===== config.mk =====
export PLATFORM = asap7
export DESIGN_NAME = ofdm_cp_sequencer
export DESIGN_NICKNAME = d
export VERILOG_FILES = /design/src/rtl/ofdm_cp_pkg.sv /design/src/rtl/ofdm_cp_sequencer_credit.sv /design/src/rtl/ofdm_cp_sequencer.sv
export SDC_FILE = /design/constraint.sdc
export NUM_CORES = 1
export LEC_CHECK = 0
export BUFFER_PORTS_ARGS = -buffer_cell BUFx2_ASAP7_75t_R
export CAP_MARGIN = 20
export CORE_ASPECT_RATIO = 1.75
export CORE_MARGIN = 1
export CORE_UTILIZATION = 50
export CORNER = BC
export CTS_BUF_LIST = BUFx4_ASAP7_75t_R BUFx8_ASAP7_75t_R
export DETAILED_ROUTE_END_ITERATION = 12
export GPL_ROUTABILITY_DRIVEN = 0
export GPL_TIMING_DRIVEN = 0
export PLACE_DENSITY = 0.76
export SLEW_MARGIN = 10
export SYNTH_ARGS = -nofsm -noshare
export SYNTH_HDL_FRONTEND = slang
export SYNTH_HIERARCHICAL = 1
export SYNTH_MINIMUM_KEEP_SIZE = 0
export SYNTH_SLANG_ARGS = --single-unit

===== constraint.sdc =====
# times in ps, capacitances in fF
create_clock -name clk_clk -period 195 [get_ports clk_clk]
set_clock_uncertainty 10 [all_clocks]
set_input_delay 29.25 -clock clk_clk [delete_from_list [all_inputs] [get_ports clk_clk]]
set_output_delay 29.25 -clock clk_clk [all_outputs]
set_load 2 [all_outputs]

===== src/rtl/ofdm_cp_pkg.sv =====
// ofdm_cp_pkg
// Shared definitions for the OFDM cyclic-prefix read sequencer:
//   - default symbol geometry (NFFT, ADDR_W) and reset CP length
//   - mux channel encodings carried on cmd_channel
//   - sequencer state encoding
package ofdm_cp_pkg;

    localparam int NFFT_DEF   = 64;
    localparam int ADDR_W_DEF = 6;
    localparam int CP_DEF     = 16;

    localparam logic [1:0] CH_CP   = 2'd0;
    localparam logic [1:0] CH_BODY = 2'd1;

    typedef enum logic [1:0] {
        IDLE = 2'd0,
        CP   = 2'd1,
        BODY = 2'd2
    } state_e;

endpackage


===== src/rtl/ofdm_cp_sequencer_credit.sv =====
// ofdm_bank_credit
// Tracks how many of the two ping-pong symbol banks hold a complete,
// not-yet-read symbol.
// Ports:
//   clk_clk       in   system clock
//   reset_reset   in   synchronous active-high reset
//   wr_done       in   writer finished a bank (+1 credit)
//   rel_credit    in   reader finished a bank (-1 credit)
//   credit_cnt    out  current credit count, 0..2
//   wr_ready      out  a bank is free for the writer
//   ovf_err       out  sticky: wr_done arrived with both banks full
module ofdm_bank_credit (
    input  logic       clk_clk,
    input  logic       reset_reset,
    input  logic       wr_done,
    input  logic       rel_credit,
    output logic [1:0] credit_cnt,
    output logic       wr_ready,
    output logic       ovf_err
);

    logic [1:0] cnt_q, cnt_d;
    logic       ovf_q, ovf_d;

    always_comb begin
        cnt_d = cnt_q;
        ovf_d = ovf_q;
        // Simultaneous fill and release cancel out, even when full.
        if (wr_done && !rel_credit) begin
            if (cnt_q == 2'd2) begin
                ovf_d = 1'b1;
            end else begin
                cnt_d = cnt_q + 2'd1;
            end
        end else if (!wr_done && rel_credit && (cnt_q != 2'd0)) begin
            cnt_d = cnt_q - 2'd1;
        end
    end

    always_ff @(posedge clk_clk) begin
        if (reset_reset) begin
            cnt_q <= 2'd0;
            ovf_q <= 1'b0;
        end else begin
            cnt_q <= cnt_d;
            ovf_q <= ovf_d;
        end
    end

    assign credit_cnt = cnt_q;
    assign wr_ready   = (cnt_q < 2'd2);
    assign ovf_err    = ovf_q;

endmodule


===== src/rtl/ofdm_cp_sequencer.sv =====
// ofdm_cp_sequencer
// Read-side controller for cyclic-prefix insertion. For every filled bank
// it emits a command stream: the last cp samples of the symbol (channel
// CH_CP), then the whole symbol (channel CH_BODY).
// Ports:
//   clk_clk, reset_reset      clock, synchronous active-high reset
//   wr_done / wr_ready        writer handshake (bank filled / bank free)
//   cfg_cp_len / cfg_load     CP length configuration (clamped to NFFT)
//   cmd_valid / cmd_ready     command handshake to the datapath
//   cmd_bank, cmd_addr        bank and sample address to read
//   cmd_channel               output mux select
//   cmd_sop / cmd_eop         first / last command of an output symbol
//   ovf_err                   sticky writer-overrun flag
//   sym_count                 completed output symbols (wraps)
//
// state | meaning
// ------+----------------------------------------------------------
// IDLE  | no full bank; cmd_valid low, waiting for a credit
// CP    | emitting prefix: addresses NFFT-cp .. NFFT-1, channel CP
// BODY  | emitting symbol: addresses 0 .. NFFT-1, channel BODY
module ofdm_cp_sequencer
    import ofdm_cp_pkg::*;
#(
    parameter int NFFT       = NFFT_DEF,
    parameter int ADDR_W     = ADDR_W_DEF,
    parameter int CP_DEFAULT = CP_DEF
) (
    input  logic              clk_clk,
    input  logic              reset_reset,
    input  logic              wr_done,
    output logic              wr_ready,
    input  logic [ADDR_W:0]   cfg_cp_len,
    input  logic              cfg_load,
    output logic              cmd_valid,
    input  logic              cmd_ready,
    output logic              cmd_bank,
    output logic [ADDR_W-1:0] cmd_addr,
    output logic [1:0]        cmd_channel,
    output logic              cmd_sop,
    output logic              cmd_eop,
    output logic              ovf_err,
    output logic [15:0]       sym_count
);

    localparam logic [ADDR_W:0]   NFFT_W    = (ADDR_W+1)'(NFFT);
    localparam logic [ADDR_W:0]   CP_RST    = (ADDR_W+1)'(CP_DEFAULT);
    localparam logic [ADDR_W-1:0] ADDR_LAST = ADDR_W'(NFFT - 1);

    state_e            state_q, state_d;
    logic              valid_q, valid_d;
    logic              bank_q, bank_d;
    logic [ADDR_W-1:0] addr_q, addr_d;
    logic [1:0]        chan_q, chan_d;
    logic              sop_q, sop_d;
    logic              eop_q, eop_d;
    logic [15:0]       sym_q, sym_d;
    logic [ADDR_W:0]   cfg_q, cfg_d;

    logic              accept;
    logic              eop_accept;
    logic              start;
    logic [1:0]        credit_cnt;
    logic [ADDR_W:0]   cp_start;
    logic [ADDR_W-1:0] addr_inc;

    assign accept     = valid_q && cmd_ready;
    assign eop_accept = accept && eop_q && (state_q == BODY);
    assign addr_inc   = addr_q + ADDR_W'(1);
    // cp = NFFT wraps to start address 0, i.e. a full-symbol repeat.
    assign cp_start   = NFFT_W - cfg_q;

    ofdm_bank_credit u_credit (
        .clk_clk     (clk_clk),
        .reset_reset (reset_reset),
        .wr_done     (wr_done),
        .rel_credit  (eop_accept),
        .credit_cnt  (credit_cnt),
        .wr_ready    (wr_ready),
        .ovf_err     (ovf_err)
    );

    always_comb begin
        state_d = state_q;
        valid_d = valid_q;
        bank_d  = bank_q;
        addr_d  = addr_q;
        chan_d  = chan_q;
        sop_d   = sop_q;
        eop_d   = eop_q;
        sym_d   = sym_q;
        cfg_d   = cfg_q;
        start   = 1'b0;

        // The register only feeds symbol starts, so a load mid-symbol
        // cannot disturb the symbol in flight.
        if (cfg_load) begin
            cfg_d = (cfg_cp_len > NFFT_W) ? NFFT_W : cfg_cp_len;
        end

        case (state_q)
            IDLE: begin
                if (credit_cnt != 2'd0) begin
                    start = 1'b1;
                end
            end
            CP: begin
                if (accept) begin
                    sop_d = 1'b0;
                    if (addr_q == ADDR_LAST) begin
                        state_d = BODY;
                        addr_d  = '0;
                        chan_d  = CH_BODY;
                    end else begin
                        addr_d = addr_inc;
                    end
                end
            end
            BODY: begin
                if (accept) begin
                    sop_d = 1'b0;
                    if (eop_q) begin
                        bank_d = ~bank_q;
                        sym_d  = sym_q + 16'd1;
                        // Credit remaining after this release (a same-cycle
                        // wr_done replaces the one being released).
                        if ((credit_cnt == 2'd2) || wr_done) begin
                            start = 1'b1;
                        end else begin
                            state_d = IDLE;
                            valid_d = 1'b0;
                            eop_d   = 1'b0;
                        end
                    end else begin
                        addr_d = addr_inc;
                        eop_d  = (addr_inc == ADDR_LAST);
                    end
                end
            end
            default: begin
                state_d = IDLE;
                valid_d = 1'b0;
            end
        endcase

        if (start) begin
            valid_d = 1'b1;
            sop_d   = 1'b1;
            eop_d   = 1'b0;
            if (cfg_q != '0) begin
                state_d = CP;
                addr_d  = cp_start[ADDR_W-1:0];
                chan_d  = CH_CP;
            end else begin
                state_d = BODY;
                addr_d  = '0;
                chan_d  = CH_BODY;
            end
        end
    end

    always_ff @(posedge clk_clk) begin
        if (reset_reset) begin
            state_q <= IDLE;
            valid_q <= 1'b0;
            bank_q  <= 1'b0;
            addr_q  <= '0;
            chan_q  <= CH_CP;
            sop_q   <= 1'b0;
            eop_q   <= 1'b0;
            sym_q   <= 16'd0;
            cfg_q   <= CP_RST;
        end else begin
            state_q <= state_d;
            valid_q <= valid_d;
            bank_q  <= bank_d;
            addr_q  <= addr_d;
            chan_q  <= chan_d;
            sop_q   <= sop_d;
            eop_q   <= eop_d;
            sym_q   <= sym_d;
            cfg_q   <= cfg_d;
        end
    end

    assign cmd_valid   = valid_q;
    assign cmd_bank    = bank_q;
    assign cmd_addr    = addr_q;
    assign cmd_channel = chan_q;
    assign cmd_sop     = sop_q;
    assign cmd_eop     = eop_q;
    assign sym_count   = sym_q;

endmodule


==> results.cfg, run 1 <==
[status]
status = finished with violations
violations = negative setup slack

[timing]
finalCriticalPeriod_ps = 201
drv_slew = 0
whs_ps = 1.88
rsz0062_at_grt = true
finalCritPeriodShare_pct = 103
fin_ws_ps = -5.73
fmax_ghz = 4.98
hold_viol = 0
worst_pin_slew_ps = 47.9
finalSetupViolCount = 15
slew_headroom_pct = 85.0

[worst_setup_path]
cp_data_required_time_ps = 221
crit_chain = INVx2 > OR5x1 > BUFx3 > OR4x2 > XNOR2x2 > AND2x2
critPathLaunchType = flip-flop
crit_type = reg -> reg
cp_max_fo = 7
crit_buf_inv = 2
slowest_stage = DFFHQNx2
cp_top_family = simple AND/OR/NAND/NOR gates
cp.arrival_ps = 226
end_kind = flip-flop
cp_slowest_stage_delay_ps = 47

[cts]
cts.clk_slew.worst_paths_ps = 18
cts_tree = built
clk_root_buffer_cell = BUFx4
h-tree-depth = 2
clock_path_buffers = 2
clock_sinks = 39
insertion_delay_ps = 43
cts_buffers = 5

[yosys]
synth_area_leaders = DFFHQNx1 35%, INVx1 6.0%, OAI21x1 4.7%, OR3x1 4.6%, AND2x2 4.1%
synthCells = 258
synth_top_area_cell = DFFHQNx1
synth_warnings = 33
ys_ff_latch = 39
synthDistinctLibCells = 34
synth_fp_nets = 270
synth_top_area_share_pct = 35.4
syn_avg_cell_area_um2 = 0.125
synthArstFlopShare_pct = 0
synth_area_um2 = 32.1
synth_ff_type = DFFHQNx1
ys_seq_area_share_pct = 35.4

[detailed_routing]
vias = 2503
wirelength_um = 642
drt_iter0_markers = 25
wl_m4_um = 39
dr_wl_m3_um = 375
viasPerCell = 6.09
drt-pass1-iter-count = 4
antenna_left = 0
wl_per_cell_um = 1.56
drc_errors = 0
wirelength_m2_um = 208

[global_route]
grt_pass1_wl_um = 1040
grt-ovfl-total = 0
grtUsageTotal_pct = 7.88
grt_max_degree = 13
grt_pass1_vias = 2345

[finish]
multi_input_area_um2 = 18.1
fin_nets = 346
fillers = 379
antenna_cells = 0
area_growth_pct = 27.3
drive_above_1_share_pct = 48.7
utilization_pct = 66.5
final_cell_mix = 54 x BUFx2, 42 x INVx1, 33 x DFFHQNx1, 21 x BUFx3, 16 x OR3x1
final_common_cell = BUFx2
instances_no_fill = 411
ff_latch_area_um2 = 11.5

[placed_design]
dp_hpwl_um = 483
pre_cts_ws_ps = -22.5
place_inst = 374
port_buffers = 40

[floorplanning]
die_h_um = 12.6
dieArea_um2 = 102
row_count = 38
initial_core_util_pct = 52.3
dieWidth_um = 8.06
ios = 42
coreArea_um2 = 61.5

[power_and_ir_drop]
fin_total_pwr_uw = 726
ir_worst_vdd_uv = 4060
power_density_nw_per_um2 = 17800
power_leakage_nw = 27.3

[run]
cap_violations = 0

[min_path]
hp-class = in -> reg
## final timing paths
| check | startpoint | cells past startpoint | slack (ps) | endpoint |
|---|---|---|---|---|
| max | state_q[0]$_SDFFE_PP0P_ | 6 | -6 | sym_count[4]$_SDFFE_PP0P_ |
| min | cfg_cp_len[4] | 3 | 2 | cfg_q[4]$_SDFFE_PP1P_ |
| max reg2reg | state_q[0]$_SDFFE_PP0P_ | 6 | -6 | sym_count[4]$_SDFFE_PP0P_ |
| min reg2reg | sym_count[14]$_SDFFE_PP0P_ | 1 | 29 | sym_count[14]$_SDFFE_PP0P_ |
## per-stage QoR
stage               TNS, ps  instance area [um^2]
detailed placement     -295                  37.4
CTS                   -39.4                  39.9
global route           -116                  40.9
finish                -35.9                  40.9
floorplan              -113                  32.2
global placement       -286                  37.4
## per-layer routing
layer	GRT usage, %	up-vias	share of wire [%]
M7	0	-	0
M6	0	0	0
M5	2.83	0	3.0
M4	2.61	31	6.1
M3	19.2	104	58
M2	13.2	1324	32
M1	-	1044	-
## worst reg2reg max path, stage delays in order (launching register included)
cell      delay (ps)
DFFHQNx2          47
INVx2              7
OR5x1             31
BUFx3             22
OR4x2             40
XNOR2x2           24
AND2x2            14
## synthesized netlist by cell type, types with 2 or more instances
cell type / instances
INVx1: 44
DFFHQNx1: 39
OR3x1: 17
AND2x2: 15
OAI21x1: 13
AND3x1: 12
OA211x2: 11
OA21x2: 11
BUFx2: 9
NOR2x1: 8
OR2x2: 8
XNOR2x2: 7
AO22x1: 6
OR5x1: 6
AO21x1: 5
AOI211x1: 5
NAND2x1: 5
OR4x1: 5
AND3x2: 4
AO32x1: 4
AOI21x1: 4
AND4x1: 3
AND4x2: 3
OA31x2: 3
XOR2x2: 2
## cell families (layout without fill, tap and decap cells)
kind of cell              Yosys count  after routing  synth area share (%)
other                               1              1                 0.136
and+or+nand+nor                    87             87                  25.3
buffers and inverters              56            132                  8.94
AOI/OAI and AO/OA                  65             66                  25.2
xor gates and xnor gates           10             10                  5.04
DFF                                39             39                  35.4
## power by group
group / leakage [nW] / total, mW / switching, mW / internal [mW]
clock: 0.614 / 0.194 / 0.105 / 0.0889
sequential: 6.64 / 0.338 / 0.0140 / 0.324
combinational: 20.1 / 0.194 / 0.0916 / 0.102
total: 27.3 / 0.726 / 0.211 / 0.516
## cell type report
type / instances / area share [%]
multi-input combinational: 163 / 44.2
tie: 1 / 0.107
buffer: 10 / 2.07
tap: 76 / 5.42
inverter: 46 / 5.13
clock buffer: 6 / 1.67
sequential: 39 / 28.0
timing repair buffer: 68 / 13.1
clock inverter: 2 / 0.321
## repair_timing
action | CTS | global route
endpoints found under the hold margin | 8 | 0
cloned | 1 | 1
setup buffers | 11 | 8
pin swaps | 12 | 6
hold buffers | 8 | 0
endpoints found under the setup margin | 21 | 22
resized for setup | 2 | 8
## flip-flops by register name, indices dropped and copies added, names as in the netlist
name,cells
sym_count,16
cfg_q,7
cmd_addr,6
state_q,2
u_credit/credit_cnt,2
cmd_bank,1
cmd_channel,1
cmd_eop,1
cmd_sop,1
cmd_valid,1
u_credit/ovf_err,1
Power figures use the tool's default switching activity.
==> inputs of run 2 (changes only) <==
==> constraint.sdc (replaced) <==
# times in ps, capacitances in fF
create_clock -name clk_clk -period 180 [get_ports clk_clk]
set_clock_uncertainty 10 [all_clocks]
set_input_delay 27 -clock clk_clk [delete_from_list [all_inputs] [get_ports clk_clk]]
set_output_delay 27 -clock clk_clk [all_outputs]
set_load 2 [all_outputs]
==> run 2 against run 1 <==
Compared with the run above: sequential share of layout area fell by 0.081 points; utilization is essentially flat; hold slack gained 2.2 ps; first-iteration DRC count is 130% higher; the flow still finishes with violations (negative setup slack); combinational power rose by 10%; register-to-register slack got worse by 17 ps; critical path depth did not move; setup slack lost 17 ps.
==> results.cfg, run 2 (same netlist as run 1, synthesis figures left out) <==
[finish]
instances_no_fill = 410
fillers = 365
final_common_cell = BUFx2
multi_input_area_um2 = 18.2
area_growth_pct = 27.4
ff_latch_area_um2 = 11.4
largest_register_ffs = 16
drive_above_1_share_pct = 47.9
final_cell_mix = 55 x BUFx2, 42 x INVx1, 35 x DFFHQNx1, 19 x BUFx3, 16 x OR3x1
fin_nets = 346
antenna_cells = 0
final_area_um2 = 40.9

[cts]
clock_sinks = 39
clock_path_buffers = 2
cts_tree = built
cts.clk_slew.worst_paths_ps = 17
cts_buffers = 5
clk_root_buffer_cell = BUFx4
insertion_delay_ps = 42
h-tree-depth = 2

[worst_setup_path]
cp_data_required_time_ps = 207
critPathLaunchType = flip-flop
end_kind = flip-flop
crit_type = reg -> reg
cp_max_fo = 10
cp.arrival_ps = 230

[global_route]
grtUsageTotal_pct = 8.15
grt-ovfl-total = 0
m3_usage_pct = 19.7
grt_pass1_wl_um = 1070
grt_use_m4_pct = 2.41
grt_pass1_vias = 2443
gr-usage-m2_pct = 13.7
grt_max_degree = 12
top_usage_layer = M3

[power_and_ir_drop]
ir_worst_vdd_uv = 4700
power_density_nw_per_um2 = 19000
fin_total_pwr_uw = 776
power_leakage_nw = 27.1

[placed_design]
postPlaceCellArea_um2 = 37.4
dp_hpwl_um = 488
place_inst = 374
port_buffers = 40

[detailed_routing]
dr_wl_m3_um = 369
drt-pass1-iter-count = 3
vias = 2515
antenna_left = 0
wirelength_m2_um = 214
drc_errors = 0
viasPerCell = 6.13
wirelength_um = 649
wl_m4_um = 40
wl_per_cell_um = 1.58
drt_iter0_markers = 57

[floorplanning]
dieArea_um2 = 102
row_count = 38
ios = 42
die_h_um = 12.6
coreArea_um2 = 61.5
dieWidth_um = 8.06
initial_core_util_pct = 52.3

[status]
status = finished with violations
violations = negative setup slack

[timing]
finalCriticalPeriod_ps = 203
slew_headroom_pct = 86.0
finalSetupViolCount = 25
fmax_ghz = 4.93
fin_ws_ps = -23.0
finalCritPeriodShare_pct = 113
whs_ps = 4.12
drv_slew = 0
worst_pin_slew_ps = 44.9
rsz0062_at_grt = true
hold_viol = 0
fin_setup_tns_ps = -414

[run]
cap_violations = 0

[min_path]
hp-class = in -> reg
[run 2: worst paths after layout]
kind,from,end,slack [ps],depth (start not counted)
min,reset_reset,u_credit/ovf_err$_SDFFE_PP0P_,4,4
max reg2reg,state_q[1]$_SDFFE_PP0P_,u_credit/credit_cnt[0]$_SDFFE_PP0P_,-23,6
min reg2reg,sym_count[14]$_SDFFE_PP0P_,sym_count[14]$_SDFFE_PP0P_,29,1
max,state_q[1]$_SDFFE_PP0P_,u_credit/credit_cnt[0]$_SDFFE_PP0P_,-23,6
[run 2: what timing repair did]
action                                  in CTS  in global routing
gates cloned                                 2                  0
endpoints found under the setup margin      30                 27
hold endpoints to repair                     9                  1
hold buffers                                 8                  1
pin swaps                                   19                 18
setup buffers                               14                  4
gates resized for setup                      6                  4
[run 2: through the flow]
step	util, %	setup slack, ps
floorplan	-	-29.0
global placement	60.8	-37.1
detailed placement	60.8	-37.9
CTS	65.4	-24.0
global route	66.5	-27.7
finish	66.5	-23.0
[run 2: power by group]
group          total (mW)  switching [mW]  internal [mW]
Combinational       0.214           0.101          0.112
Clock               0.196           0.103         0.0928
Sequential          0.367          0.0147          0.352
[run 2: final cells by class]
class	instances	share of cell area, %
Multi-Input combinational cell	163	44.5
Sequential cell	39	27.9
Timing Repair Buffer	68	13.1
Tap cell	76	5.42
Inverter	46	5.13
Buffer	10	2.07
Clock buffer	7	1.75
Tie cell	1	0.107
[run 2: worst max-delay path, stage by stage (launching register included)]
cell and delay (ps):
DFFHQNx2 48, OR5x1 40, BUFx3 25, INVx2 14
XNOR2x2 23, AND2x2 15, OA31x2 20
[run 2: per-layer routing]
metal / part of all wire [%] / vias up
M4: 6.2 / 28
M3: 57 / 106
M2: 33 / 1337
M6: 0 / 0
M1: - / 1044
M5: 3.9 / 0
M7: 0 / -
